### src/rtl/rsa_modexp_core.sv
// Modular exponentiation engine: result = base^exponent mod modulus.
// Uses constant-time right-to-left square-and-multiply with bit-serial interleaved modular multiplication.
module rsa_modexp_core #(
  parameter int unsigned WIDTH     = 64,
  parameter int unsigned EXP_WIDTH = 64
) (
  input  logic                 clk,
  input  logic                 rst,
  input  logic                 start,
  input  logic [WIDTH-1:0]     base,
  input  logic [EXP_WIDTH-1:0] exponent,
  input  logic [WIDTH-1:0]     modulus,
  output logic                 ready,
  output logic                 done,
  output logic                 error,
  output logic [WIDTH-1:0]     result
);

  localparam int unsigned KW = (WIDTH > 1) ? $clog2(WIDTH) : 1;
  localparam int unsigned IW = (EXP_WIDTH > 1) ? $clog2(EXP_WIDTH) : 1;
  localparam logic [KW-1:0] K_LAST = KW'(WIDTH - 1);
  localparam logic [IW-1:0] I_LAST = IW'(EXP_WIDTH - 1);

  typedef enum logic {S_IDLE, S_MUL} state_t;

  state_t               r_state;
  logic [WIDTH-1:0]     r_R, r_B, r_n, r_acc1, r_acc2, r_result;
  logic [EXP_WIDTH-1:0] r_E;
  logic [KW-1:0]        r_k;
  logic [IW-1:0]        r_i;
  logic                 r_ready, r_done, r_error;

  logic                 w_bbit;
  logic [WIDTH-1:0]     w_p1, w_p2, w_r_next;

  // One interleaved step: acc = (2*acc + bit*other) mod n. Accumulators stay below n,
  // so they are stored in WIDTH bits while the step itself works in WIDTH+1 bits.
  function automatic logic [WIDTH-1:0] mm_step(input logic [WIDTH-1:0] acc,
                                               input logic [WIDTH-1:0] other,
                                               input logic             b_bit,
                                               input logic [WIDTH-1:0] n);
    logic [WIDTH:0] t, nn;
    nn = {1'b0, n};
    t  = {acc, 1'b0};
    if (t >= nn) t = t - nn;
    if (b_bit) t = t + {1'b0, other};
    if (t >= nn) t = t - nn;
    return t[WIDTH-1:0];
  endfunction

  always_comb begin
    w_bbit   = r_B[K_LAST - r_k];
    w_p1     = mm_step(r_acc1, r_R, w_bbit, r_n);
    w_p2     = mm_step(r_acc2, r_B, w_bbit, r_n);
    w_r_next = r_E[0] ? w_p1 : r_R;
  end

  always_ff @(posedge clk or negedge rst) begin
    if (!rst) begin
      r_state  <= S_IDLE;
      r_R      <= '0;
      r_B      <= '0;
      r_n      <= '0;
      r_E      <= '0;
      r_acc1   <= '0;
      r_acc2   <= '0;
      r_k      <= '0;
      r_i      <= '0;
      r_ready  <= 1'b1;
      r_done   <= 1'b0;
      r_error  <= 1'b0;
      r_result <= '0;
    end else begin
      r_done <= 1'b0;
      case (r_state)
        S_IDLE: begin
          if (start) begin
            if ((modulus < WIDTH'(2)) || (base >= modulus)) begin
              r_done   <= 1'b1;
              r_error  <= 1'b1;
              r_result <= '0;
            end else begin
              r_R     <= WIDTH'(1);
              r_B     <= base;
              r_E     <= exponent;
              r_n     <= modulus;
              r_acc1  <= '0;
              r_acc2  <= '0;
              r_k     <= '0;
              r_i     <= '0;
              r_ready <= 1'b0;
              r_state <= S_MUL;
            end
          end
        end
        S_MUL: begin
          if (r_k == K_LAST) begin
            // Both products are always committed, so timing never depends on the exponent.
            r_R    <= w_r_next;
            r_B    <= w_p2;
            r_E    <= r_E >> 1;
            r_acc1 <= '0;
            r_acc2 <= '0;
            r_k    <= '0;
            r_i    <= r_i + IW'(1);
            if (r_i == I_LAST) begin
              r_result <= w_r_next;
              r_done   <= 1'b1;
              r_error  <= 1'b0;
              r_ready  <= 1'b1;
              r_state  <= S_IDLE;
            end
          end else begin
            r_acc1 <= w_p1;
            r_acc2 <= w_p2;
            r_k    <= r_k + KW'(1);
          end
        end
        default: r_state <= S_IDLE;
      endcase
    end
  end

  assign ready  = r_ready;
  assign done   = r_done;
  assign error  = r_error;
  assign result = r_result;

endmodule
### config.mk
export PLATFORM = ihp-sg13g2
export DESIGN_NAME = rsa_modexp_core
export DESIGN_NICKNAME = d
export VERILOG_FILES = /design/src/rtl/rsa_modexp_core.sv
export SDC_FILE = /design/constraint.sdc
export NUM_CORES = 2
export LEC_CHECK = 0
export BUFFER_PORTS_ARGS = -buffer_cell sg13g2_buf_2
export CAP_MARGIN = 20
export CORE_MARGIN = 20
export CORE_UTILIZATION = 50
export CTS_CLUSTER_SIZE = 5
export DETAILED_ROUTE_END_ITERATION = 8
export GPL_ROUTABILITY_DRIVEN = 0
export GPL_TIMING_DRIVEN = 0
export PLACE_DENSITY = 0.73
export RECOVER_POWER = 50
export SETUP_SLACK_MARGIN = 0.1
export SLEW_MARGIN = 20
export SYNTH_ARGS = -nofsm -noshare
export SYNTH_HDL_FRONTEND = slang
export SYNTH_SLANG_ARGS = --single-unit
### constraint.sdc
create_clock -name clk -period 9.6 [get_ports clk]
set_input_delay 0.96 -clock clk [delete_from_list [all_inputs] [get_ports clk]]
set_output_delay 0.96 -clock clk [all_outputs]
set_load 0.02 [all_outputs]
# Word level (Yosys, flattened, before mapping)
# Index checks and enable logic that the tools add are counted.
# W data, S select, Z words.
dict set report totals {
  register_bits 464
  output_inout_bits 67
  word_cells 102
}
dict set report op_classes {
  add_sub_neg 9
  magnitude_cmp 7
  n_eq_ne 7
  muxes 58
  bitwise_logic 2
  reduce_logical 6
}
# op count
set op_table {}
lappend op_table {{$mux W64} 20}
lappend op_table {{$pmux W64 S2} 6}
lappend op_table {{$ge A65 B64 Y1} 4}
lappend op_table {{$mux W65} 4}
lappend op_table {{$add A65 B64 Y65} 2}
lappend op_table {{$sub A65 B64 Y65} 2}
lappend op_table {{$sub A64 B64 Y64} 2}
lappend op_table {{$ge A64 B64 Y1} 1}
lappend op_table {{$lt A64 B2 Y1 const B} 1}
lappend op_table {{$mux W6} 4}
lappend op_table {{$pmux W6 S2} 2}
lappend op_table {{$mux W1} 17}
lappend op_table {{$add A6 B1 Y6 const B} 2}
lappend op_table {{$eq A6 B6 Y1 const B} 2}
lappend op_table {{$pmux W1 S2} 4}
lappend op_table {{$reduce_and A4 Y1} 2}
lappend op_table {{$lt A6 B7 Y1 const B} 1}
lappend op_table {{$bmux W1 S6} 1}
lappend op_table {{$ne A2 B2 Y1 const B} 3}
lappend op_table {{$reduce_and A3 Y1} 2}
lappend op_table {{$sub A6 B6 Y6 const A} 1}
lappend op_table {{$ne A2 B1 Y1 const B} 2}
lappend op_table {{$not A1 Y1} 2}
lappend op_table {{$reduce_and A2 Y1} 1}
lappend op_table {{$logic_or A1 B1 Y1} 1}

# Depth between registers and ports, before layout
dict set report logic_depth {
  depth_word 10
  depth_mapped 77
  ltp_nobuf 55
}

# Worst setup path before layout
# No wires, ideal clock.
dict set report synth_path {
  kind {register to register}
  from {reg r_acc1[17]}
  to {reg r_result[0] (netlist: result[0])}
  setup_ps 117
  t_arrival_ps 7338
  required_ps 9483
  path_slack_ps 2145
  stages_incl_launch_ff 73
  path_buffers 18
  synth_period_minus_slack_ps 7455
  path_cell_list {dfrbpq_1 > buf_4 > nand2b_1 > buf_2 > nand4_1 > or4_1 > buf_1 > nor4_2 > a221oi_1 > buf_4 > and3_2 > and4_2 > buf_8 > buf_16 > nor3_1 > mux2_1 > buf_1 > o21ai_1 > [37 not listed] > o21ai_1 > a22oi_1 > a21oi_2 > o21ai_1 > a22oi_1 > or2_2 > buf_8 > o21ai_1 > nand3_1 > buf_4 > nor3_2 > buf_8 > or2_1 > xnor2_1 > nand3_1 > o21ai_1 > nand3_1 > and2_1}
}
dict set report synth_between {
  elab_chain_cells 10
}
# item line_no
set synth_rtl {}
lappend synth_rtl {{from (decl)} 27} ;# logic [WIDTH-1:0] r_R, r_B, r_n, r_acc1, r_acc2, r_result;
lappend synth_rtl {{from (signal assigned)} 114} ;# r_acc1 <= w_p1;
lappend synth_rtl {{$sub A65 B64 Y65 or $ge A65 B64 Y1 (tied branches)} 45} ;# if (t >= nn) t = t - nn;
lappend synth_rtl {{$mux W65 *} 45}
lappend synth_rtl {{$add A65 B64 Y65} 46} ;# if (b_bit) t = t + {1'b0, other};
lappend synth_rtl {{$mux W65 *} 46}
lappend synth_rtl {{$ge A65 B64 Y1 or $sub A64 B64 Y64 (tied branches)} 47} ;# if (t >= nn) t = t - nn;
lappend synth_rtl {{$mux W64 *} 47}
lappend synth_rtl {{$mux W64 *} 55} ;# w_r_next = r_E[0] ? w_p1 : r_R;
lappend synth_rtl {{$mux W64 *} 106} ;# if (r_i == I_LAST) begin
lappend synth_rtl {{$mux W64 *} 97} ;# if (r_k == K_LAST) begin
lappend synth_rtl {{$pmux W64 S2 *} 75} ;# case (r_state)
lappend synth_rtl {{to (signal assigned)} 107} ;# r_result <= w_r_next;
lappend synth_rtl {{to (decl)} 27}
# Mark *: on every way between the ends. The rest lies on a longest branch, timed or not. The select of a mux whose other input is x is not followed.
# A chain may end at the register's enable or synchronous reset.

# Worst setup path in the final report
dict set report layout_path {
  from {reg r_n[5]}
  to {reg r_B[53]}
}
dict set report layout_between {
  elab_chain_cells 8
}
# item line_no
set layout_rtl {}
lappend layout_rtl {{from (decl)} 27}
lappend layout_rtl {{from (signal assigned)} 86} ;# r_n <= modulus;
lappend layout_rtl {{$sub A65 B64 Y65 or $ge A65 B64 Y1 (tied branches)} 45}
lappend layout_rtl {{$mux W65} 45}
lappend layout_rtl {{$add A65 B64 Y65} 46}
lappend layout_rtl {{$mux W65} 46}
lappend layout_rtl {{$sub A64 B64 Y64 or $ge A65 B64 Y1 (tied branches)} 47}
lappend layout_rtl {{$mux W64 *} 47}
lappend layout_rtl {{$mux W64 *} 97}
lappend layout_rtl {{$pmux W64 S2 *} 75}
lappend layout_rtl {{to (signal assigned)} 84} ;# r_B <= base;
lappend layout_rtl {{to (signal assigned)} 100} ;# r_B <= w_p2;
lappend layout_rtl {{to (decl)} 27}
# Marked as above.

==> Flow_metrics.wiki <==
{| class="wikitable"
! Metric !! Value
|-
| Outcome || finished with violations
|-
| Violations in the final reports || fanout limit, setup timing
|-
| Compound-Gate Fraction of Synth Area || 0.220
|-
| Multi-input gate area in the final layout || 64,800 um2
|-
| Syn Std Cell Area || 101,000 um2
|-
| Unrepaired setup endpoints after global routing || true
|-
| Xor/xnor cell area share of the yosys netlist || 0.120
|-
| Final routed wire length divided by cell count || 37.0 um
|-
| TritonCTS Buffers || 110
|-
| Hold slack final || 281 ps
|-
| Avg Vias per Cell || 7.09
|-
| Residual overflow from global routing || 0
|-
| Post-synthesis sequential area ratio || 0.225
|-
| Main area contributors after synthesis || dfrbpq_1 (22%), xnor2_1 (9.1%), o21ai_1 (9.0%)
|-
| Cell family with most CP delay || compound AO/OA/AOI/OAI gates
|-
| Primary flip-flop cell chosen by synthesis mapping || dfrbpq_1
|-
| Clock sink count || 464
|-
| Cell count after synthesis || 8,480
|-
| Number of buffers on the longest clock path || 3
|-
| Cell seen most often among critical-path stages || o21ai_1
|-
| Number of rows created at floorplan || 118
|-
| Total number of vias || 66,800
|-
| Highest-delay cell along the critical path || nor4_2
|-
| Net count after synthesis || 8,675
|-
| Largest fanout of any net on the critical path || 8
|-
| Cell variety after synth || 43
|-
| Launch point of the critical path || r_n[5]
|-
| Average footprint of a synthesized cell || 11.9 um2
|-
| Root Buffer Master || buf_16
|-
| Tcrit/Tclk final || 1.04
|-
| Startpoint of the tightest hold check path || result[54]
|-
| Width of the die || 490 um
|-
| Number of buffers added to fix hold violations after cts || 0
|-
| Number of top-level design ports || 262
|-
| Via count of the first global-routing pass || 59,500
|-
| Layout overhead on the synthesized area || 12.3%
|-
| Cell type with the largest total area after synthesis || dfrbpq_1
|-
| Number of DRC markers in iteration 0 || 6,792
|-
| Area of all placed cells without fillers || 114,000 um2
|-
| Count of inserted antenna diode cells || 0
|-
| Multiplexer area fraction after synthesis || 0.0144
|-
| Max-fanout violation count || 1
|-
| Kind of path behind the tightest hold check || register to register
|-
| Top cell type's share of synthesized area || 0.225
|-
| Tapcell Cnt || 0
|-
| Arrival time of data at the critical path endpoint || 10,230 ps
|-
| Setup CP Type || register to register
|-
| Wire length of the first global-routing pass || 485,000 um
|-
| Vertical extent of the die || 490 um
|-
| Max cap viols || 0
|-
| Number of routed nets with antenna violations || 0
|-
| Latest clock arrival within the worst-skew pair || 370 ps
|-
| Largest family of logic cells by synthesized area || simple AND/OR/NAND/NOR gates
|-
| WP data required || 9830 ps
|-
| Initial core utilization || 0.505
|-
| Setup crit start kind || register
|-
| Critical R2R Launch || r_n[5]
|-
| Area of the die || 240,000 um2
|-
| Category of the worst setup path capture point || register
|-
| Detailed-placement wirelength estimate || 290,000 um
|-
| GRT Overall Usage || 0.179
|-
| Final hold viol count || 0
|-
| Final core occ || 0.567
|-
| Actual transition at the worst max-transition pin || 989 ps
|-
| Post-CTS clock slew at the launch and capture registers of the worst setup and hold paths || 20 ps
|-
| Crit-path max cell delay || 400 ps
|-
| Share of final-layout standard cells stronger than drive strength 1 || 0.118
|-
| Count of final max-slew check failures || 0
|-
| Setup violations, final || 253
|-
| Min setup slack post-route || -408 ps
|-
| Post-route clock skew || 21.6 ps
|-
| Number of detailed-route iterations in the first pass || 7
|-
| CTS H-tree depth || 4
|-
| Yosys synthesis warning count || 1
|-
| Buffering stage count on the worst path with inverters included || 20
|-
| Placeable core region || 200,000 um2
|-
| Most frequent cells in the layout || buf_1 (1,224), o21ai_1 (1,005), nand2_1 (895), nor2_1 (657), xnor2_1 (637)
|-
| DRC || 0
|-
| CTS tree || built
|-
| Post-synthesis share of cell area spent on and, or, nand and nor gates || 0.283
|-
| Worst rel slew slack || 0.605
|-
| Post-Place Cell Area || 107,000 um2
|-
| Number of antenna violations at the first check in global routing || 4
|-
| Reg area || 22,700 um2
|-
| Number of synthesized register bits || 464
|-
| Maximum number of pins on one net before global-route repair || 17
|-
| Total of fill cells in the finished design || 11,600
|-
| Most frequent standard cell in the layout excluding fill and tap cells || buf_1
|-
| Post-layout minimum cycle time || 10,010 ps
|-
| Highest clock rate || 99.9 MHz
|-
| Number of buffers inserted by port buffering || 214
|-
| Final net count || 9,606
|-
| Total detailed-routing wirelength || 349,000 um
|}
## worst reg2reg max path, delay by kind of cell (launching register included)
family                 cells  stage delay [ps]
AO/OA/AOI/OAI             38             5060
XOR/XNOR                   3              530
buffers and inverters     20             2230
flip-flops                 1              170
AND/OR/NAND/NOR           12             1880
## state kept, by name, indices dropped and copies added (netlist names), 6 cells and up
signal / flops
r_R: 64
result: 64
r_E: 64
r_i: 6
r_acc1: 64
r_B: 64
r_k: 6
r_n: 64
r_acc2: 64
## worst paths after layout
kind / to / slack, ps / depth (start not counted)
setup / recovery: r_B[53] / -410 / 73
hold / removal: result[54] / 280 / 2
hold reg to reg: result[54] / 280 / 2
min in group asynchronous: result[5] / 1310 / 3
setup reg to reg: r_B[53] / -410 / 73
max in group asynchronous: r_R[36] / 7030 / 6
## through the flow
step / worst slack, ps / cells / TNS [ps]
4_1_cts: -200 / 9330 / -7930
3_3_place_gp: -582 / 8694 / -53760
6_report: -408 / 9413 / -46270
3_5_place_dp: -2630 / 9168 / -712330
5_1_grt: -885 / 9413 / -201910
2_1_floorplan: 2140 / 8480 / 0
## cell type report
| class | instances | share of cell area |
|---|---|---|
| plain buffers | 1178 | 0.0997 |
| flip-flops and latches | 464 | 0.200 |
| inverters | 487 | 0.0236 |
| clock inverters | 1 | 0.0000479 |
| clock buffers | 113 | 0.0451 |
| multi-input cells | 6351 | 0.570 |
| repair buffers | 819 | 0.0610 |
## cells by family after synthesis
group | after synthesis
compound gates | 2218
xor+xnor | 837
buf+inv | 1665
flops | 464
mux | 68
simple gates | 3228
## per-layer routing
layer   vias up  wire length [um]  GRT usage
Metal1    30500                 -          -
Metal2    31000            142000      0.397
Metal3     5001            152000      0.284
Metal4      295             50500     0.0429
Metal5        -              4550    0.00542
## repair_timing
action | CTS | global route
cloned | 0 | 0
endpoints found under the setup margin | 320 | 320
pin swaps | 70 | 73
setup buffers | 48 | 83
resized for setup | 167 | 45
## cell usage after synthesis (96+ instances only)
library cell  instances
buf_4               125
nand4_1              96
nand2_1             896
o21ai_1            1005
nor4_1              103
a221oi_1            163
nand3_1             258
nor3_1              186
nand2b_1            276
dfrbpq_1            464
a22oi_1             216
and2_1              185
buf_1               673
a21o_1              214
nor2_1              660
nor2b_1             165
a21oi_1             601
xor2_1              200
xnor2_1             637
buf_2               314
inv_1               473
Power is not shown: default switching activity piles up to over one toggle a cycle in this logic, so the estimate is an artifact.
